This design was run with a modified .lib file in place of the original IHP SG13G2 PDK's. Gate delays, capacitances and power were changed (see the excerpt below), so these are not the results of the original IHP SG13G2. The PDK's .lef, .gds and wire RC files are unchanged.

**src/rtl/ropuf_pkg.sv**
```systemverilog
// RO-PUF key collector shared types and defaults.
// Imported by the collector, its vote sub-module and the bundle interface.
package ropuf_pkg;
  localparam int KEY_W        = 128;
  localparam int SEL_W        = $clog2(KEY_W);
  localparam int CNT_W        = 8;
  localparam int VOTE_W       = 3;
  localparam int VOTE_TH      = 4;
  localparam int EVAL_START_D = 245;
  localparam int EVAL_END_D   = 250;

  typedef enum logic [2:0] {
    S_IDLE,
    S_CLEAR,
    S_MEASURE,
    S_SHIFT,
    S_DONE
  } state_t;
endpackage

```
**src/rtl/ropuf_key_collector_if.sv**
```systemverilog
// Bundle between the key collector, the RO comparator and the AES key path.
// master = collector side, slave = environment side.
interface ropuf_key_collector_if;
  import ropuf_pkg::*;

  logic             start;
  logic             cmp_out;
  logic [CNT_W-1:0] count;
  logic             ro_en;
  logic             ro_clr;
  logic [SEL_W-1:0] pair_sel;
  logic             busy;
  logic [KEY_W-1:0] key;
  logic             key_valid;

  modport master (
    input  start, cmp_out,
    output count, ro_en, ro_clr, pair_sel,
    output busy, key, key_valid
  );

  modport slave (
    output start, cmp_out,
    input  count, ro_en, ro_clr, pair_sel,
    input  busy, key, key_valid
  );
endinterface

```
**src/rtl/ropuf_window_vote.sv**
```systemverilog
// Majority vote of the comparator bit over the evaluation window.
// Ties resolve to 0 because the threshold sits above half the window.
module ropuf_window_vote
  import ropuf_pkg::*;
#(
  parameter int EVAL_START = EVAL_START_D,
  parameter int EVAL_END   = EVAL_END_D
) (
  input  logic             clk,
  input  logic             rst,
  input  logic             i_clr,
  input  logic             i_meas,
  input  logic [CNT_W-1:0] i_count,
  input  logic             i_cmp,
  output logic             o_bit
);

  logic [VOTE_W-1:0] r_votes;
  logic              w_win;

  assign w_win = i_meas
              && (i_count >= CNT_W'(EVAL_START))
              && (i_count <= CNT_W'(EVAL_END));

  always_ff @(posedge clk or posedge rst) begin
    if (rst) begin
      r_votes <= '0;
    end else if (i_clr) begin
      r_votes <= '0;
    end else if (w_win && i_cmp) begin
      r_votes <= r_votes + 1'b1;
    end
  end

  assign o_bit = (r_votes >= VOTE_W'(VOTE_TH));

endmodule

```
**src/rtl/ropuf_key_collector.sv**
```systemverilog
// Sequences RO pair measurements and shifts voted bits into the key.
// Every output is registered from the next-state decode.
module ropuf_key_collector
  import ropuf_pkg::*;
#(
  parameter int EVAL_START = EVAL_START_D,
  parameter int EVAL_END   = EVAL_END_D
) (
  input  logic clk,
  input  logic rst,
  ropuf_key_collector_if.master bus
);

  state_t           r_state;
  state_t           w_next;
  logic [CNT_W-1:0] r_count;
  logic [CNT_W-1:0] w_count;
  logic             r_ro_en;
  logic             w_ro_en;
  logic             r_ro_clr;
  logic             w_ro_clr;
  logic             r_busy;
  logic             w_busy;
  logic             r_kv;
  logic             w_kv;
  logic [SEL_W-1:0] r_pair;
  logic [SEL_W-1:0] w_pair;
  logic [KEY_W-1:0] r_key;
  logic [KEY_W-1:0] w_key;
  logic             w_bit;
  logic             w_go;
  logic             w_last;
  logic             w_top;

  assign w_go   = bus.start
               && ((r_state == S_IDLE) || (r_state == S_DONE));
  assign w_last = (r_pair == SEL_W'(KEY_W - 1));
  assign w_top  = &r_count;

  ropuf_window_vote #(
    .EVAL_START (EVAL_START),
    .EVAL_END   (EVAL_END)
  ) u_vote (
    .clk     (clk),
    .rst     (rst),
    .i_clr   (r_state == S_CLEAR),
    .i_meas  (r_state == S_MEASURE),
    .i_count (r_count),
    .i_cmp   (bus.cmp_out),
    .o_bit   (w_bit)
  );

  always_ff @(posedge clk or posedge rst) begin
    if (rst) begin
      r_state  <= S_IDLE;
      r_count  <= '0;
      r_ro_en  <= 1'b0;
      r_ro_clr <= 1'b0;
      r_busy   <= 1'b0;
      r_kv     <= 1'b0;
      r_pair   <= '0;
      r_key    <= '0;
    end else begin
      r_state  <= w_next;
      r_count  <= w_count;
      r_ro_en  <= w_ro_en;
      r_ro_clr <= w_ro_clr;
      r_busy   <= w_busy;
      r_kv     <= w_kv;
      r_pair   <= w_pair;
      r_key    <= w_key;
    end
  end

  always_comb begin
    w_next = r_state;
    unique case (r_state)
      S_IDLE,
      S_DONE:    if (bus.start) w_next = S_CLEAR;
      S_CLEAR:   w_next = S_MEASURE;
      S_MEASURE: if (w_top) w_next = S_SHIFT;
      S_SHIFT:   w_next = w_last ? S_DONE : S_CLEAR;
      default:   w_next = S_IDLE;
    endcase
  end

  always_comb begin
    w_count = '0;
    if ((r_state == S_MEASURE) && (w_next == S_MEASURE))
      w_count = r_count + 1'b1;
    w_ro_en  = (w_next == S_MEASURE)
            && (w_count < CNT_W'(EVAL_START));
    w_ro_clr = (w_next == S_CLEAR);
    w_busy   = (w_next == S_CLEAR)
            || (w_next == S_MEASURE)
            || (w_next == S_SHIFT);
    w_kv     = (w_next == S_DONE);
    w_pair   = r_pair;
    w_key    = r_key;
    if (w_go) begin
      w_pair = '0;
      w_key  = '0;
    end else if (r_state == S_SHIFT) begin
      // pair 0 enters at the LSB and ends up at the MSB
      w_key = {r_key[KEY_W-2:0], w_bit};
      if (!w_last) w_pair = r_pair + 1'b1;
    end
  end

  assign bus.count     = r_count;
  assign bus.ro_en     = r_ro_en;
  assign bus.ro_clr    = r_ro_clr;
  assign bus.pair_sel  = r_pair;
  assign bus.busy      = r_busy;
  assign bus.key       = r_key;
  assign bus.key_valid = r_kv;

endmodule

```
**src/flat_wrapper.sv**
```systemverilog
// flat-port wrapper written by rule: the top's interface ports become plain ports
module ropuf_key_collector_flat import ropuf_pkg::*;
#(
  parameter int EVAL_START = EVAL_START_D,
  parameter int EVAL_END   = EVAL_END_D
)
  (clk, rst, bus_start, bus_cmp_out, bus_count, bus_ro_en, bus_ro_clr, bus_pair_sel, bus_busy, bus_key, bus_key_valid);
  ropuf_key_collector_if bus_i ();
  input  logic clk;
  input  logic rst;
  input wire logic [$bits(bus_i.start)-1:0] bus_start;
  input wire logic [$bits(bus_i.cmp_out)-1:0] bus_cmp_out;
  output wire logic [$bits(bus_i.count)-1:0] bus_count;
  output wire logic [$bits(bus_i.ro_en)-1:0] bus_ro_en;
  output wire logic [$bits(bus_i.ro_clr)-1:0] bus_ro_clr;
  output wire logic [$bits(bus_i.pair_sel)-1:0] bus_pair_sel;
  output wire logic [$bits(bus_i.busy)-1:0] bus_busy;
  output wire logic [$bits(bus_i.key)-1:0] bus_key;
  output wire logic [$bits(bus_i.key_valid)-1:0] bus_key_valid;
  assign bus_i.start = bus_start;
  assign bus_i.cmp_out = bus_cmp_out;
  assign bus_count = bus_i.count;
  assign bus_ro_en = bus_i.ro_en;
  assign bus_ro_clr = bus_i.ro_clr;
  assign bus_pair_sel = bus_i.pair_sel;
  assign bus_busy = bus_i.busy;
  assign bus_key = bus_i.key;
  assign bus_key_valid = bus_i.key_valid;
  ropuf_key_collector #(.EVAL_START(EVAL_START), .EVAL_END(EVAL_END)) u_core (.clk(clk), .rst(rst), .bus(bus_i));
endmodule
```
**config.mk**
```make
export PLATFORM = ihp-sg13g2
export DESIGN_NAME = ropuf_key_collector_flat
export DESIGN_NICKNAME = d
export VERILOG_FILES = /design/src/rtl/ropuf_pkg.sv /design/src/rtl/ropuf_key_collector_if.sv /design/src/rtl/ropuf_window_vote.sv /design/src/rtl/ropuf_key_collector.sv /design/src/flat_wrapper.sv
export SDC_FILE = /design/constraint.sdc
export NUM_CORES = 1
export LEC_CHECK = 0
export ABC_AREA = 0
export BUFFER_PORTS_ARGS = -buffer_cell sg13g2_buf_1
export CORE_UTILIZATION = 45
export DETAILED_ROUTE_END_ITERATION = 7
export LIB_FILES = /design/modified/sg13g2_stdcell_typ_1p20V_25C.lib
export PLACE_DENSITY = 0.69
export SLEW_MARGIN = 0
export SYNTH_ARGS = -nofsm -noshare
export SYNTH_HDL_FRONTEND = slang
export SYNTH_SLANG_ARGS = --single-unit
```
**constraint.sdc**
```tcl
create_clock -name clk -period 5.4 [get_ports clk]
set_input_delay 0.81 -clock clk [delete_from_list [all_inputs] [get_ports clk]]
set_output_delay 0.81 -clock clk [all_outputs]
set_load 0.03 [all_outputs]
```
**ihp-sg13g2_excerpts/config.mk**
```make
# From ihp-sg13g2/config.mk (excerpt)
# The design's config.mk overrides what is set with ?=.
export DONT_USE_CELLS += \
sg13g2_lgcp_1 \
sg13g2_sighold \
sg13g2_slgcp_1 \
sg13g2_dfrbp_2
export IO_PLACER_V ?= Metal2
export IO_PLACER_H ?= Metal3
export CORE_MARGIN ?= 17.5
export PLACE_DENSITY ?= 0.65
export MIN_ROUTING_LAYER    ?= Metal2
export MAX_ROUTING_LAYER    ?= Metal5
```
**ihp-sg13g2_excerpts/tech.lef**
```lef
# From ihp-sg13g2/lef/sg13g2_tech.lef (excerpt)
LAYER Metal1
  TYPE ROUTING ;
  DIRECTION HORIZONTAL ;
  PITCH 0.42 ;
  WIDTH 0.16 ;
END Metal1
LAYER Metal2
  TYPE ROUTING ;
  DIRECTION VERTICAL ;
  PITCH 0.48 ;
  WIDTH 0.20 ;
END Metal2
LAYER Metal3
  TYPE ROUTING ;
  DIRECTION HORIZONTAL ;
  PITCH 0.42 ;
  WIDTH 0.20 ;
END Metal3
LAYER Metal4
  TYPE ROUTING ;
  DIRECTION VERTICAL ;
  PITCH 0.48 ;
  WIDTH 0.20 ;
END Metal4
LAYER Metal5
  TYPE ROUTING ;
  DIRECTION HORIZONTAL ;
  PITCH 0.42 ;
  WIDTH 0.20 ;
END Metal5
# From ihp-sg13g2/lef/sg13g2_stdcell.lef (excerpt)
SITE CoreSite
  CLASS CORE ;
  SIZE 0.48 BY 3.78 ;
END CoreSite
```
**ihp-sg13g2_excerpts/setRC.tcl**
```tcl
# From ihp-sg13g2/setRC.tcl (excerpt)
# kohm/um and pF/um, for estimates until the routed wires are extracted.
set_layer_rc -layer Metal2 -resistance 2.53519E-03 -capacitance 1.69121E-04
set_layer_rc -layer Metal3 -resistance 1.54329E-03 -capacitance 1.82832E-04
set_layer_rc -layer Metal4 -resistance 6.31424E-04 -capacitance 1.66454E-04
set_layer_rc -layer Metal5 -resistance 6.84051E-04 -capacitance 8.57431E-05
set_wire_rc -signal -resistance 2.07259E-03 -capacitance 1.73072E-04
set_wire_rc -clock -resistance 2.48603E-03 -capacitance 1.44812E-04
```
**ihp-sg13g2_excerpts/modified/cells.lib**
```liberty
/* modified .lib (not the original values) */
/* An excerpt, not the whole library; the values are the modified ones that the flow read. It holds,
   for a selection of cell families, the type with the most total area after synthesis of run 1. It
   also covers part of the worst setup path after layout of run 1. Delay tables are given for some
   arcs of that path, cut to the rows and columns near its slews and loads. Further tables are
   examples, with their first few index points only. Everything else is left out. */
/* /design/modified/sg13g2_stdcell_typ_1p20V_25C.lib (modified) */
library (sg13g2_stdcell_typ_1p20V_25C) {
  delay_model : table_lookup;
  capacitive_load_unit (1,pf);
  leakage_power_unit : "1pW";
  time_unit : "1ns";
  voltage_unit : "1V";
  input_threshold_pct_fall : 50;
  input_threshold_pct_rise : 50;
  nom_voltage : 1.2;
  output_threshold_pct_fall : 50;
  output_threshold_pct_rise : 50;
  slew_lower_threshold_pct_fall : 20;
  slew_lower_threshold_pct_rise : 20;
  slew_upper_threshold_pct_fall : 80;
  slew_upper_threshold_pct_rise : 80;
  power_lut_template (POWER_7x7ds1) {
    variable_1 : input_transition_time;
    variable_2 : total_output_net_capacitance;
  }
  lu_table_template (TIMING_DELAY_7x7ds1) {
    variable_1 : input_net_transition;
    variable_2 : total_output_net_capacitance;
  }
  power_lut_template (passive_POWER_7x1ds1) {
    variable_1 : input_transition_time;
  }
  cell (sg13g2_a21oi_2) {
    area : 14.5152;
    cell_leakage_power : 187.736;
    pin (Y) {
      direction : "output";
      function : "!((A1*A2)+B1)";
      timing () {
        related_pin : "A2";
        timing_sense : negative_unate;
        timing_type : combinational;
        cell_fall (TIMING_DELAY_7x7ds1) {
          index_1 ("0.0966, 0.174");
          index_2 ("0.001, 0.0468");
          values ( \
            "0.0735095, 0.187584", \
            "0.0927012, 0.222111" \
          );
        }
      }
      internal_power () {
        related_pin : "B1";
        rise_power (POWER_7x7ds1) {
          index_1 ("0.0186, 0.0966, 0.174");
          index_2 ("0.001, 0.0468, 0.078");
          values ( \
            "0.00254588, 0.00313157, 0.00308384", \
            "0.00253801, 0.00287824, 0.0028479", \
            "0.00280678, 0.0027379, 0.00282232" \
          );
        }
      }
    }
    pin (A1) {
      direction : "input";
      capacitance : 0.0059293;
    }
    pin (A2) {
      direction : "input";
      capacitance : 0.00620189;
    }
    pin (B1) {
      direction : "input";
      capacitance : 0.00575291;
    }
  }
  cell (sg13g2_and4_1) {
    area : 14.5152;
    cell_leakage_power : 151.909;
    pin (X) {
      direction : "output";
      function : "(A*B*C*D)";
      timing () {
        related_pin : "A";
        timing_sense : positive_unate;
        timing_type : combinational;
        cell_rise (TIMING_DELAY_7x7ds1) {
          index_1 ("0.0186, 0.0966");
          index_2 ("0.001, 0.0234");
          values ( \
            "0.184328, 0.318573", \
            "0.233053, 0.368409" \
          );
        }
      }
    }
    pin (A) {
      direction : "input";
      capacitance : 0.00265414;
    }
    pin (B) {
      direction : "input";
      capacitance : 0.00279528;
    }
    pin (C) {
      direction : "input";
      capacitance : 0.00279013;
    }
    pin (D) {
      direction : "input";
      capacitance : 0.00279905;
    }
  }
  cell (sg13g2_buf_1) {
    area : 7.2576;
    pin (X) {
      direction : "output";
      function : "A";
      timing () {
        related_pin : "A";
        timing_sense : positive_unate;
        timing_type : combinational;
        cell_fall (TIMING_DELAY_7x7ds1) {
          index_1 ("0.0966, 0.174, 0.3294, 0.6408");
          index_2 ("0.0234, 0.039");
          values ( \
            "0.245895, 0.306357", \
            "0.282793, 0.343443", \
            "0.336639, 0.397125", \
            "0.410481, 0.471027" \
          );
        }
      }
    }
    pin (A) {
      direction : "input";
      capacitance : 0.00237656;
    }
  }
  cell (sg13g2_buf_16) {
    area : 45.36;
    cell_leakage_power : 969.773;
    pin (X) {
      direction : "output";
      function : "A";
    }
    pin (A) {
      direction : "input";
      capacitance : 0.0179024;
    }
  }
  cell (sg13g2_dfrbpq_1) {
    area : 48.9888;
    cell_leakage_power : 336.941;
    pin (Q) {
      direction : "output";
      function : "IQ";
      timing () {
        related_pin : "CLK";
        timing_sense : non_unate;
        timing_type : rising_edge;
        cell_rise (TIMING_DELAY_7x7ds1) {
          index_1 ("0.0186, 0.0966, 0.174");
          index_2 ("0.0234, 0.039");
          values ( \
            "0.268083, 0.320495", \
            "0.314239, 0.366792", \
            "0.345152, 0.397692" \
          );
        }
      }
    }
    pin (CLK) {
      direction : "input";
      capacitance : 0.00232653;
      internal_power () {
        rise_power (passive_POWER_7x1ds1) {
          index_1 ("0.0186, 0.0966");
          values ( \
            "0.00961072, 0.00927463" \
          );
        }
      }
    }
    pin (D) {
      direction : "input";
      capacitance : 0.00119248;
    }
    pin (RESET_B) {
      direction : "input";
      capacitance : 0.00427279;
    }
    ff (IQ,IQN) {
      clear : "RESET_B'";
      clocked_on : "CLK";
      next_state : "D";
    }
  }
  cell (sg13g2_inv_1) {
    area : 5.4432;
    cell_leakage_power : 30.8716;
    pin (Y) {
      direction : "output";
      function : "!(A)";
      timing () {
        related_pin : "A";
        timing_sense : negative_unate;
        timing_type : combinational;
        cell_rise (TIMING_DELAY_7x7ds1) {
          index_1 ("0.0186, 0.0966");
          index_2 ("0.001, 0.0234");
          values ( \
            "0.0337261, 0.139231", \
            "0.0653268, 0.208902" \
          );
        }
      }
    }
    pin (A) {
      direction : "input";
      capacitance : 0.00278143;
    }
  }
  cell (sg13g2_mux2_1) {
    area : 18.144;
    cell_leakage_power : 123.169;
    pin (X) {
      direction : "output";
      function : "(!S*A0)+(S*A1)";
      timing () {
        related_pin : "A0";
        timing_sense : positive_unate;
        timing_type : combinational;
        cell_rise (TIMING_DELAY_7x7ds1) {
          index_1 ("0.0186, 0.0966, 0.174");
          index_2 ("0.001, 0.0234, 0.039");
          values ( \
            "0.118199, 0.223855, 0.290267", \
            "0.171331, 0.277485, 0.344041", \
            "0.207488, 0.314977, 0.381748" \
          );
        }
      }
    }
    pin (A0) {
      direction : "input";
      capacitance : 0.00291958;
    }
    pin (A1) {
      direction : "input";
      capacitance : 0.00302884;
    }
    pin (S) {
      direction : "input";
      capacitance : 0.00530283;
    }
  }
  cell (sg13g2_nand2_1) {
    area : 7.2576;
    cell_leakage_power : 79.6207;
    pin (Y) {
      direction : "output";
      function : "!(A*B)";
      timing () {
        related_pin : "B";
        timing_sense : negative_unate;
        timing_type : combinational;
        cell_rise (TIMING_DELAY_7x7ds1) {
          index_1 ("0.174, 0.3294");
          index_2 ("0.001, 0.0234, 0.039");
          values ( \
            "0.0975881, 0.248788, 0.32183", \
            "0.124397, 0.329079, 0.420324" \
          );
        }
        cell_fall (TIMING_DELAY_7x7ds1) {
          index_1 ("0.0966, 0.174");
          index_2 ("0.039, 0.0648, 0.108");
          values ( \
            "0.339701, 0.49587, 0.756872", \
            "0.390723, 0.549034, 0.810482" \
          );
        }
      }
      internal_power () {
        related_pin : "B";
        rise_power (POWER_7x7ds1) {
          index_1 ("0.0186, 0.0966");
          index_2 ("0.001, 0.0234, 0.039");
          values ( \
            "0.00184142, 0.0019807, 0.0019574", \
            "0.00169741, 0.0018522, 0.0018571" \
          );
        }
      }
    }
    pin (A) {
      direction : "input";
      capacitance : 0.0031168;
    }
    pin (B) {
      direction : "input";
      capacitance : 0.00321637;
    }
  }
  cell (sg13g2_nor2_1) {
    area : 7.2576;
    cell_leakage_power : 49.7541;
    pin (Y) {
      direction : "output";
      function : "!(A+B)";
    }
    pin (A) {
      direction : "input";
      capacitance : 0.0035576;
    }
    pin (B) {
      direction : "input";
      capacitance : 0.0034153;
    }
  }
  cell (sg13g2_nor2b_2) {
    area : 12.7008;
    pin (Y) {
      direction : "output";
      function : "!(A+!B_N)";
      timing () {
        related_pin : "B_N";
        timing_sense : positive_unate;
        timing_type : combinational;
        cell_rise (TIMING_DELAY_7x7ds1) {
          index_1 ("0.0966, 0.174, 0.3294");
          index_2 ("0.001, 0.0468");
          values ( \
            "0.197027, 0.426095", \
            "0.239693, 0.470101", \
            "0.302334, 0.535444" \
          );
        }
      }
    }
    pin (A) {
      direction : "input";
      capacitance : 0.00663583;
    }
    pin (B_N) {
      direction : "input";
      capacitance : 0.00313615;
    }
  }
  cell (sg13g2_o21ai_1) {
    area : 9.072;
    cell_leakage_power : 62.0536;
    pin (Y) {
      direction : "output";
      function : "!((A1+A2)*B1)";
      timing () {
        related_pin : "A1";
        timing_sense : negative_unate;
        timing_type : combinational;
        cell_rise (TIMING_DELAY_7x7ds1) {
          index_1 ("0.0186, 0.0966, 0.174");
          index_2 ("0.001, 0.0234, 0.039");
          values ( \
            "0.0848887, 0.284006, 0.42035", \
            "0.121092, 0.325161, 0.461863", \
            "0.144633, 0.360382, 0.497585" \
          );
        }
      }
    }
    pin (A1) {
      direction : "input";
      capacitance : 0.0030344;
    }
    pin (A2) {
      direction : "input";
      capacitance : 0.00300654;
    }
    pin (B1) {
      direction : "input";
      capacitance : 0.00288867;
    }
  }
  cell (sg13g2_or2_1) {
    area : 9.072;
    cell_leakage_power : 62.0433;
    pin (X) {
      direction : "output";
      function : "(A+B)";
      timing () {
        related_pin : "A";
        timing_sense : positive_unate;
        timing_type : combinational;
        cell_rise (TIMING_DELAY_7x7ds1) {
          index_1 ("0.0186, 0.0966");
          index_2 ("0.001, 0.0234, 0.039");
          values ( \
            "0.0930051, 0.201863, 0.273527", \
            "0.154325, 0.264046, 0.335798" \
          );
        }
      }
    }
    pin (A) {
      direction : "input";
      capacitance : 0.00214781;
    }
    pin (B) {
      direction : "input";
      capacitance : 0.00199849;
    }
  }
  cell (sg13g2_xor2_1) {
    area : 14.5152;
    cell_leakage_power : 190.362;
    pin (X) {
      direction : "output";
      function : "(A^B)";
      timing () {
        related_pin : "A";
        timing_sense : non_unate;
        timing_type : combinational;
        cell_rise (TIMING_DELAY_7x7ds1) {
          index_1 ("0.0186, 0.0966");
          index_2 ("0.001, 0.0234");
          values ( \
            "0.113342, 0.367987", \
            "0.168565, 0.43187" \
          );
        }
      }
    }
    pin (A) {
      direction : "input";
      capacitance : 0.00683687;
    }
    pin (B) {
      direction : "input";
      capacitance : 0.00611138;
    }
  }
}
```
Results with the modified .lib:
# Yosys cells after proc, flatten, opt, wreduce, memory -nomap -nowiden
# Index checks and enable logic that the tools add are counted.
# Widths: inputs -> output; s select.
[op_classes]
addsub = 3
mul = 0
div = 0
order_cmp = 4
n_eq_ne = 10
shift = 0
n_mux = 12
n_bitwise = 0
reduce_logical = 15
[ops]
columns = ["cell", "count"]
rows = [
  ["$mux 128", 2],
  ["$mux 7", 3],
  ["$mux 3", 5],
  ["$eq 3x2->1 const B", 4],
  ["$pmux 3 s4", 1],
  ["$add 8x1->8 const B", 1],
  ["$ge 8x8->1 const B", 1],
  ["$le 8x8->1 const B", 1],
  ["$lt 8x8->1 const B", 1],
  ["$mux 8", 1],
  ["$reduce_and 8->1", 1],
  ["$add 7x1->7 const B", 1],
  ["$eq 7x7->1 const B", 1],
  ["$eq 3x1->1 const B", 2],
  ["$eq 3x3->1 const B", 2],
  ["$logic_and 1x1->1", 6],
  ["$reduce_bool 2->1", 2],
  ["$add 3x1->3 const B", 1],
  ["$ge 3x3->1 const B", 1],
  ["$logic_not 3->1", 1],
  ["$logic_or 1x1->1", 3],
  ["$ne 2x1->1 const B", 1],
  ["$reduce_and 2->1", 1],
  ["$reduce_or 2->1", 1],
]
[totals]
regBits = 153
latchBits = 0
ramBits = 0
romBits = 0
output_inout_bits = 147
elab_cells = 53
n_memories = 0

# Depth between registers and ports, before layout
# Gate-level depths: netlist of run 1.
[depth]
ltp_word = 8
ltp_mapped = 8
depth_no_buf = 4

# Hierarchy
# From an unflattened synthesis of run 1, not the netlist that was laid out.
[hier_totals]
hier_cells = 677
hier_area_um2 = 12185.5
[by_module_without_submodules]
columns = ["module", "instances", "cells_each", "area_each_um2", "seq_area_each_um2"]
rows = [
  ["ropuf_key_collector", 1, 654, 11844.4, 7299.3],
  ["ropuf_window_vote", 1, 23, 341.1, 147.0],
]

# Worst setup path after synthesis of run 1
# OpenSTA, ideal clock, no wires.
[synth_path]
kind = "input to register"
from = "input bus_start"
to = "register u_core.r_key[103], in the netlist u_core.bus.key[103]"
arrival_ns = 1.601
required_time_ns = 5.247
setup_slack_ns = 3.646
path_stages = 5
cell_sequence = "and2_1 > buf_2 > buf_4 > buf_4 > a21oi_2"
[synth_via]
elab_chain_cells = 2
[synth_rtl]
columns = ["item", "line_no", "text"]
rows = [
  ["from (decl)", "flat_wrapper.sv:11", "input wire logic [$bits(bus_i.start)-1:0] bus_start;"],
  ["$logic_and 1x1->1 (*)", "ropuf_key_collector.sv:36", "&& ((r_state == S_IDLE) || (r_state == S_DONE));"],
  ["$mux 128 / $reduce_bool 2->1 (equally long branches)", "-", ""],
  ["to (signal assigned)", "ropuf_key_collector.sv:71", "r_key <= w_key;"],
  ["to (decl)", "ropuf_key_collector.sv:28", "logic [KEY_W-1:0] r_key;"],
]
# Every way passes the cells marked *; elsewhere a longest branch is shown, timed or not.
# A chain may end at the register's enable or synchronous reset.

# Worst setup path in the final report of run 1
[layout_path]
from = "register u_core.r_state[0]"
to = "register u_core.r_key[20], in the netlist u_core.bus.key[20]"
[layout_via]
elab_chain_cells = 4
[layout_rtl]
columns = ["item", "line_no", "text"]
rows = [
  ["from (decl)", "ropuf_key_collector.sv:14", "state_t r_state;"],
  ["from (signal assigned)", "ropuf_key_collector.sv:64", "r_state <= w_next;"],
  ["$eq 3x3->1 / $logic_not 3->1 (equally long branches)", "ropuf_key_collector.sv:36", ""],
  ["$logic_or 1x1->1", "ropuf_key_collector.sv:36", ""],
  ["$logic_and 1x1->1", "ropuf_key_collector.sv:36", ""],
  ["$mux 128 / $reduce_bool 2->1 (equally long branches)", "-", ""],
]
# Parallel ways exist; a longest one is shown, timed or not.

# The excerpt's cells in the synthesized netlist of run 1
[synth_cells_by_type]
columns = ["lib_cell", "count", "area_um2"]
rows = [
  ["dfrbpq_1", 152, 7446.3],
  ["nand2_1", 139, 1008.8],
  ["a21oi_2", 57, 827.4],
  ["buf_16", 10, 453.6],
  ["inv_1", 41, 223.2],
  ["nor2_1", 19, 137.9],
  ["mux2_1", 4, 72.6],
  ["xor2_1", 5, 72.6],
  ["and4_1", 3, 43.5],
  ["o21ai_1", 3, 27.2],
  ["nor2b_2", 2, 25.4],
  ["or2_1", 2, 18.1],
  ["buf_1", 2, 14.5],
  ["other types (19)", 213, 2382.8],
  ["all cells", 652, 12753.9],
]

# Worst setup path after layout of run 1, arc by arc
# Loads are pin plus wire capacitance. Wire resistance can move a delay away from a plain table lookup.
[layout_path_start]
kind = "register to register"
launch_clk_at_ns = 0.7252
[layout_arcs]
columns = ["lib_cell", "pins", "edge_in_out", "wire_delay_in_ns", "in_slew_ns", "output_load_pF", "arc_delay_ns"]
rows = [
  ["dfrbpq_1", "CLK -> Q", "rise -> rise", 0.0000, 0.0451, 0.0283, 0.3000],
  ["nor2b_2", "B_N -> Y", "rise -> rise", 0.0002, 0.1455, 0.0172, 0.3052],
  ["nand2_1", "B -> Y", "rise -> fall", 0.0002, 0.1732, 0.0429, 0.4131],
  ["buf_1", "A -> X", "fall -> fall", 0.0016, 0.3781, 0.0240, 0.3505],
  ["buf_1", "A -> X", "fall -> fall", 0.0004, 0.1470, 0.0342, 0.3118],
  ["buf_1", "A -> X", "fall -> fall", 0.0003, 0.1940, 0.0320, 0.3231],
  ["buf_1", "A -> X", "fall -> fall", 0.0005, 0.1836, 0.0372, 0.3396],
  ["nand2_1", "B -> Y", "fall -> rise", 0.0005, 0.2102, 0.0096, 0.1663],
  ["a21oi_2", "A2 -> Y", "rise -> fall", 0.0001, 0.1235, 0.0022, 0.0832],
]
[layout_path_end]
arrival_ns = 3.3217
required_time_ns = 5.9596
setup_slack_ns = 2.6380

Results with the modified .lib:
==> results_dict.tcl, run 1 <==
set metrics [dict create \
    grt_max_degree 17 \
    start_util_pct 45.6 \
    start_kind "register" \
    vias 5034 \
    max_cap_viol_count 0 \
    synth_top_area_cell "dfrbpq_1" \
    synth_common_cells "dfrbpq_1 (152), nand2_1 (139), a21oi_2 (57), nand2_2 (57)" \
    hold_depth 2 \
    pwr_density_cell_mw_per_mm2 173 \
    violations "fanout limit" \
    r2r_start "u_core.r_state[0]$_DFF_PP0_" \
    gp_congestion 0.556 \
    synth_flop_cell "dfrbpq_1" \
    ctsResizeCount 0 \
    final_max_slew_viol_count 0 \
    cp_slowest_cell "nand2_1" \
    crit_family "buffers and inverters" \
    cp-startpoint "u_core.r_state[0]$_DFF_PP0_" \
    crit_top_cell "buf_1" \
    instances_no_fill 891 \
    hold_start "u_core.bus.key[46]$_DFFE_PP0P_" \
    num_rows 44 \
    sequentialPowerShare_pct 53.3 \
    clockRootBuffer "buf_8" \
    stdcell_area_mm2 0.0150 \
    worstSetupPathType "reg2reg" \
    clock_latency_ns 0.73 \
    fin_skew_ns 0.00911 \
    synth_top_area_share_pct 58.4 \
    die-area_mm2 0.0414 \
    viasPerCell 5.65 \
    fp.dieH_um 203 \
    peakVddDrop_mv 1.90 \
    critPathCaptureType "register" \
    intPower_uw 1900 \
    finalSetupViolCount 0 \
    numCtsBuffers 49 \
    layout-area-overhead-vs-synth_pct 17.6 \
    overflow 0 \
    ys_warn_count 1 \
    timing.final.ws_setup_ns 2.64 \
    ys_seq_area_share_pct 58.4 \
    core_area_mm2 0.0279 \
    die_w_um 203 \
    h-tree-depth 5 \
    period_needed_ns 2.76 \
    wirelength_um 23000 \
    synth.top_cells.by_area "dfrbpq_1 (58%), nand2_1 (7.9%), a21oi_2 (6.5%), nand2_2 (4.9%), buf_16 (3.6%)" \
    syn-num-nets 656 \
    dp.cells 834 \
    p_leak_uw 0.765 \
    worstReg2RegEnd "u_core.bus.key[20]$_DFFE_PP0P_" \
    antenna_found_initial 0 \
    wl_per_cell_um 25.8 \
    postCtsSetupRepairBufs 0 \
    pwr-share-comb_pct 13.2 \
    worst_pin_slew_ns 0.503 \
    dp.final_hpwl_um 17200 \
    status "complete, but fails checks" \
    num_antenna_cells 0 \
    taps 0 \
    fmax_mhz 362 \
    drv_fanout 1 \
    grt_setup_unrepaired "false" \
    avgSynthCellArea_um2 19.6 \
    drtPass1Iterations 4 \
    nFillCells 1547 \
    cp.arrival_ns 3.32 \
    grt_pass1_wl_um 36700 \
    io-pin-count 151 \
    io_buffers 150 \
    fin_nets 889 \
    relSlewSlack_pct 79.9 \
    drtIter0Drc 264 \
    finalPower_uw 2590 \
    switchingPower_uw 693 \
    clk_pin_slew_worst_paths_ns 0.05 \
    clkPwrFrac_pct 33.5 \
    period_share_pct 51.1 \
    drc 0 \
    hold_path_class "reg2reg" \
    setup-tns-final_ns 0 \
    cp_max_fo 8 \
    netlist_area_mm2 0.0128 \
    cts_tree "done" \
    synth_most_common_cell "dfrbpq_1" \
    required_ns 5.96 \
    grt_usage_pct 7.60 \
    holdPathEnd "u_core.bus.key[47]$_DFFE_PP0P_" \
    reg2reg_depth 8 \
    ys_ff_latch 152 \
    pre_cts_ws_ns 2.52 \
    path_cells "nor2b_2 -> nand2_1 -> buf_1 -> buf_1 -> buf_1 -> buf_1 -> nand2_1 -> a21oi_2" \
    ant_nets 0 \
    drive_above_1_share_pct 19.0 \
    cts_sinks 152 \
    p_sw_share_pct 26.8 \
    grt_pass1_vias 5457 \
    placed_area_mm2 0.0134 \
    finalHoldViolations 0 \
    cts_hold_buf 0 \
    critPathMaxStageDelay_ns 0.41 \
    rrSetupSlack_ns 2.64 \
    synth_cells 652 \
    ys_types 32 \
    cts.path.max_buffers 3 \
    path_buf_inv 4 \
]
## area by class of cell
cell class	count	area, um^2	area share (%)
flip-flops and latches	152	7450	49.6
multi-input cells	408	4070	27.2
repair buffers	233	1690	11.3
clock buffers	57	1560	10.4
inverters	41	223	1.49
## power groups by stage
stage	combinational [uW]	sequential (uW)	clock, uW
after floorplan	323	1420	0
after global placement	346	1400	0
after detailed placement	345	1400	0
after CTS	347	1380	881
after global routing	385	1380	933
final	342	1380	868
## state kept, by name, summed over array words and instances, names as in the netlist
register and cells:
u_core.r_state 2, u_core.bus.count 8, u_core.bus.key 128, u_core.u_vote.r_votes 3, u_core.bus.pair_sel 7, u_core.bus.busy 1, u_core.bus.ro_clr 1, u_core.bus.ro_en 1
u_core.bus.key_valid 1
## metal layers
layer	routed length [um]	global-route usage, %	vias up
Metal1	-	-	2733
Metal2	12000	18.1	2266
Metal3	10800	12.9	35
Metal4	121	0	0
Metal5	0	0	-
## tightest hold or removal path, delay by kind of cell, from the launching register on
family / cells / cell delay (ns)
flip-flops: 1 / 0.23
AND/OR/NAND/NOR: 1 / 0.06
AO/OA/AOI/OAI: 1 / 0.06
## through the flow
| step | hold slack [ns] | utilization (%) |
|---|---|---|
| after global placement | 0.349 | 48.1 |
| after floorplan | 0.364 | - |
| after detailed placement | 0.373 | 48.1 |
| final | 0.389 | 53.7 |
| after CTS | 0.385 | 53.7 |
| after global routing | 0.402 | 53.7 |
## logic make-up (layout without fill, tap and decap cells)
family	Yosys count	in the layout	share of synthesized area (%)
simple gates	253	253	17.1
flops	152	152	58.4
compound gates	142	142	13.2
buf+inv	92	331	9.69
xor+xnor	9	9	1.02
mux	4	4	0.569
## how the worst max path moves through the flow
stage / end / cells after the start
after detailed placement: u_core.bus.key[113]$_DFFE_PP0P_ / 6
after floorplan: u_core.bus.busy$_DFF_PP0_ / 1
after CTS: u_core.bus.key[105]$_DFFE_PP0P_ / 7
after global placement: u_core.bus.key[15]$_DFFE_PP0P_ / 6
after global routing: u_core.bus.key[15]$_DFFE_PP0P_ / 7
final: u_core.bus.key[20]$_DFFE_PP0P_ / 8
## layout by cell type (no fill, tap or decap), drive strengths merged
cell | synthesis | routed
buf | 51 | 290
nand2 | 196 | 196
dfrbpq | 152 | 152
a21oi | 98 | 98
inv | 41 | 41
a22oi | 35 | 35
nor2 | 19 | 19
nand3 | 9 | 9
nor3 | 7 | 7
xor2 | 5 | 5
nor2b | 5 | 5
a221oi | 4 | 4
mux2 | 4 | 4
xnor2 | 4 | 4
o21ai | 3 | 3
and2 | 3 | 3
nand2b | 3 | 3
and3 | 3 | 3
and4 | 3 | 3
or2 | 2 | 2
a21o | 2 | 2
nand3b | 1 | 1
nor4 | 1 | 1
nand4 | 1 | 1
Note: power is estimated with default switching activity, not from simulation.
==> run 2, diff against run 1 <==
--- a/config.mk
+++ b/config.mk
@@ -10,7 +10,7 @@
 export CORE_UTILIZATION = 45
 export DETAILED_ROUTE_END_ITERATION = 7
 export LIB_FILES = /design/modified/sg13g2_stdcell_typ_1p20V_25C.lib
-export PLACE_DENSITY = 0.69
+export PLACE_DENSITY = 0.71
 export SLEW_MARGIN = 0
 export SYNTH_ARGS = -nofsm -noshare
 export SYNTH_HDL_FRONTEND = slang
==> constraint.sdc (replaced) <==
create_clock -name clk -period 2.4 [get_ports clk]
set_input_delay 0.36 -clock clk [delete_from_list [all_inputs] [get_ports clk]]
set_output_delay 0.36 -clock clk [all_outputs]
set_load 0.03 [all_outputs]
Results with the modified .lib:
==> results_dict.tcl, run 2 (same netlist as run 1, synthesis figures left out) <==
set metrics [dict create \
    cp.arrival_ns 2.70 \
    h-tree-depth 5 \
    overflow 0 \
    required_ns 2.97 \
    grt_pass1_wl_um 37900 \
    vias 5091 \
    die_w_um 203 \
    grt_pass1_vias 5683 \
    relSlewSlack_pct 81.7 \
    wl_per_cell_um 26.0 \
    grt_max_degree 17 \
    cts.path.max_buffers 3 \
    finalHoldViolations 0 \
    final_common_cell "buf_1" \
    fin_skew_ns 0.0118 \
    final_cell_mix "buf_1 (239), dfrbpq_1 (152), nand2_1 (139)" \
    clk_pin_slew_worst_paths_ns 0.05 \
    num_rows 44 \
    finalPower_uw 5850 \
    fin_nets 904 \
    drtPass1Iterations 4 \
    ant_nets 0 \
    start_kind "register" \
    antenna_found_initial 0 \
    io_buffers 150 \
    placed_area_mm2 0.0136 \
    clockRootBuffer "buf_8" \
    drv_fanout 1 \
    gp_congestion 0.556 \
    hold_path_class "in2async" \
    max_cap_viol_count 0 \
    fmax_mhz 469 \
    finalSetupViolCount 0 \
    worst_pin_slew_ns 0.458 \
    grt_usage_pct 7.84 \
    layout-area-overhead-vs-synth_pct 18.8 \
    critPathCaptureType "register" \
    violations "fanout limit" \
    viasPerCell 5.62 \
    period_needed_ns 2.13 \
    cts_hold_buf 0 \
    final_max_slew_viol_count 0 \
    clock_latency_ns 0.74 \
    num_antenna_cells 0 \
    largest_reg_flops 128 \
    setup-tns-final_ns 0 \
    cts_tree "done" \
    wirelength_um 23600 \
    cp_max_fo 8 \
    stdcell_area_mm2 0.0152 \
    drc 0 \
    p_leak_uw 0.762 \
    io-pin-count 151 \
    dp.final_hpwl_um 17800 \
    taps 0 \
    cts_sinks 152 \
    status "complete, but fails checks" \
    drive_above_1_share_pct 20.5 \
    period_share_pct 88.9 \
    pwr_density_cell_mw_per_mm2 386 \
    fp.dieH_um 203 \
    start_util_pct 45.6 \
    core_area_mm2 0.0279 \
    worstSetupPathType "reg2reg" \
    peakVddDrop_mv 3.74 \
    numCtsBuffers 49 \
    grt_setup_unrepaired "false" \
    die-area_mm2 0.0414 \
    drtIter0Drc 230 \
]
==> run 2: path summary, 6_finish.rpt <==
| kind | slack, ns | start | depth (start not counted) | endpoint |
|---|---|---|---|---|
| min in group clk | 0.15 | bus_start | 3 | u_core.bus.busy$_DFF_PP0_ |
| worst min-delay path | 0.05 | rst | 2 | u_core.bus.key[16]$_DFFE_PP0P_ |
| max in group asynchronous | 1.46 | rst | 4 | u_core.bus.key[95]$_DFFE_PP0P_ |
| worst min register to register | 0.39 | u_core.bus.key[108]$_DFFE_PP0P_ | 2 | u_core.bus.key[109]$_DFFE_PP0P_ |
| worst max-delay path | 0.27 | u_core.r_state[0]$_DFF_PP0_ | 6 | u_core.bus.key[119]$_DFFE_PP0P_ |
| worst max register to register | 0.27 | u_core.r_state[0]$_DFF_PP0_ | 6 | u_core.bus.key[119]$_DFFE_PP0P_ |
==> run 2: stage by stage <==
step | setup slack [ns] | hold WS [ns] | cells | utilization, %
after floorplan | 0.647 | 0.364 | 652 | -
final | 0.266 | 0.0530 | 906 | 54.2
after global routing | 0.0753 | 0.0362 | 906 | 54.2
after detailed placement | 0.233 | 0.376 | 849 | 48.6
after CTS | 0.200 | 0.0288 | 906 | 54.2
after global placement | 0.367 | 0.365 | 848 | 48.6
==> run 2: area by class of cell <==
class	count	area (um^2)
sequential	152	7450
fill	1516	12800
inverter	41	229
timing repair buffer	248	1850
clock buffer	57	1560
multi-input combinational	408	4070
==> run 2: layer usage <==
metal   wire [um]  global-route usage, %  part of all wire [%]
Metal4        157                      0                  0.67
Metal2      12500                   19.1                    53
Metal5          0                      0                     0
Metal3      10900                   12.9                    46
==> run 2: critical path, cell delays in order (launching register included) <==
cell and delay, ns:
dfrbpq_1 0.31, nor2b_2 0.31, and2_1 0.27, buf_2 0.31
buf_1 0.50, nand2_2 0.18, a21oi_2 0.08
==> run 2: what timing repair did <==
item	in CTS	in global routing
setup endpoints to repair	0	4
setup buffers	0	0
hold endpoints to repair	0	0
resized for setup	0	1
==> run 2: where the power goes <==
part	switching, uW	internal, uW
Sequential	58.4	3050
Clock	839	1100
Combinational	668	134
Total	1570	4280
==> run 3, diff against run 2 <==
--- a/config.mk
+++ b/config.mk
@@ -6,12 +6,12 @@
 export NUM_CORES = 1
 export LEC_CHECK = 0
 export ABC_AREA = 0
-export BUFFER_PORTS_ARGS = -buffer_cell sg13g2_buf_1
+export BUFFER_PORTS_ARGS = -buffer_cell sg13g2_buf_4
 export CORE_UTILIZATION = 45
+export CTS_BUF_LIST = sg13g2_buf_16
 export DETAILED_ROUTE_END_ITERATION = 7
 export LIB_FILES = /design/modified/sg13g2_stdcell_typ_1p20V_25C.lib
 export PLACE_DENSITY = 0.71
-export SLEW_MARGIN = 0
 export SYNTH_ARGS = -nofsm -noshare
 export SYNTH_HDL_FRONTEND = slang
 export SYNTH_SLANG_ARGS = --single-unit
Results with the modified .lib:
==> results_dict.tcl, run 3 (same netlist as run 1, synthesis figures left out) <==
set metrics [dict create \
    cp_max_fo 8 \
    r2r_start "u_core.r_state[0]$_DFF_PP0_" \
    status "complete, but fails checks" \
    cts_sinks 152 \
    largest_reg_flops 128 \
    finalHoldViolations 0 \
    numCtsBuffers 49 \
    fp.dieH_um 203 \
    drtPass1Iterations 4 \
    fin_skew_ns 0.0118 \
    final_common_cell "dfrbpq_1" \
    setup-tns-final_ns 0 \
    crit_family "simple AND/OR/NAND/NOR gates" \
    utilization_pct 60.9 \
    hold_start "bus_start" \
    critPathCaptureType "register" \
    finalPower_uw 6590 \
    io-pin-count 151 \
    fmax_mhz 472 \
    grt_max_degree 17 \
    vias 5307 \
    drive_above_1_share_pct 36.4 \
    dp.final_hpwl_um 19000 \
    start_kind "register" \
    holdPathEnd "u_core.bus.busy$_DFF_PP0_" \
    worstReg2RegEnd "u_core.bus.key[49]$_DFFE_PP0P_" \
    path_cells "nor2b_2 -> and2_1 -> buf_8 -> buf_1 -> buf_1 -> nand2_1 -> a21oi_1" \
    relSlewSlack_pct 79.1 \
    final_cell_mix "dfrbpq_1 (152), buf_4 (151), nand2_1 (139)" \
    period_share_pct 88.3 \
    nFillCells 1383 \
    cp_slowest_cell "buf_1" \
    wl_per_cell_um 27.9 \
    worst_pin_slew_ns 0.523 \
    cts_tree "done" \
    layout-area-overhead-vs-synth_pct 33.4 \
    postCtsSetupRepairBufs 0 \
    required_ns 2.79 \
    pwr_density_cell_mw_per_mm2 387 \
    reg2reg_depth 7 \
    gp_congestion 0.554 \
    ant_nets 0 \
    period_needed_ns 2.12 \
    die-area_mm2 0.0414 \
    crit_top_cell "buf_1" \
    placed_area_mm2 0.0147 \
    grt_setup_unrepaired "false" \
    cts_hold_buf 0 \
    overflow 0 \
    grt_pass1_vias 5597 \
    critPathMaxStageDelay_ns 0.34 \
    hold_path_class "in2reg" \
    finalSetupViolCount 0 \
    hold_slack_ns 0.189 \
    num_antenna_cells 0 \
    start_util_pct 45.6 \
    hold_depth 3 \
    clock_latency_ns 0.56 \
    wirelength_um 25300 \
    final_max_slew_viol_count 0 \
    p_leak_uw 0.703 \
    core_area_mm2 0.0279 \
    grt_usage_pct 8.32 \
    io_buffers 150 \
    ctsResizeCount 0 \
    die_w_um 203 \
    clockRootBuffer "buf_16" \
    regArea_mm2 0.00745 \
    viasPerCell 5.84 \
    drc 0 \
    grt_pass1_wl_um 39800 \
    fin_nets 907 \
    max_cap_viol_count 0 \
    cts.path.max_buffers 3 \
    num_rows 44 \
    clk_pin_slew_worst_paths_ns 0.04 \
    multi_input_area_mm2 0.00407 \
    cp.arrival_ns 2.51 \
    drtIter0Drc 199 \
    rrSetupSlack_ns 0.28 \
    stdcell_area_mm2 0.0170 \
    worstSetupPathType "reg2reg" \
    crit_cells 7 \
    path_buf_inv 3 \
    violations "fanout limit" \
    peakVddDrop_mv 4.99 \
    antenna_found_initial 0 \
    taps 0 \
    h-tree-depth 5 \
    drv_fanout 1 \
]
run 3: final cells by class:
cell class | instances | area share [%]
repair buffers | 251 | 17.6
clock inverters | 8 | 0.256
inverters | 41 | 1.34
flip-flops and latches | 152 | 43.8
multi-input cells | 408 | 23.9
clock buffers | 49 | 13.1
run 3: worst max-delay path by stage:
stage / start / endpoint
6_report: u_core.r_state[0]$_DFF_PP0_ / u_core.bus.key[49]$_DFFE_PP0P_
3_3_place_gp: u_core.r_state[0]$_DFF_PP0_ / u_core.bus.key[108]$_DFFE_PP0P_
2_1_floorplan: u_core.bus.count[1]$_DFF_PP0_ / u_core.bus.count[7]$_DFF_PP0_
3_5_place_dp: u_core.r_state[0]$_DFF_PP0_ / u_core.bus.key[49]$_DFFE_PP0P_
4_1_cts: u_core.r_state[0]$_DFF_PP0_ / u_core.bus.key[49]$_DFFE_PP0P_
5_1_grt: u_core.r_state[0]$_DFF_PP0_ / u_core.bus.key[49]$_DFFE_PP0P_
run 3: layer usage:
metal | vias up | GRT usage, % | routed length (um)
Metal5 | - | 0 | 0
Metal4 | 0 | 0 | 235
Metal2 | 2468 | 21.7 | 14100
Metal1 | 2784 | - | -
Metal3 | 55 | 12.6 | 11000
run 3: tightest hold or removal path: stages:
cell,delay [ns]
buf_4,0.13
nor3_1,0.09
a221oi_1,0.08
run 3: report_power, final:
part,switching (uW),internal [uW]
sequential,60.8,3060
combinational,673,168
clock,1030,1600
run 3: stage by stage:
stage	worst slack [ns]	cells
floorplan	0.647	652
global placement	0.405	852
detailed placement	0.296	852
CTS	0.279	909
global route	0.0695	909
finish	0.281	909
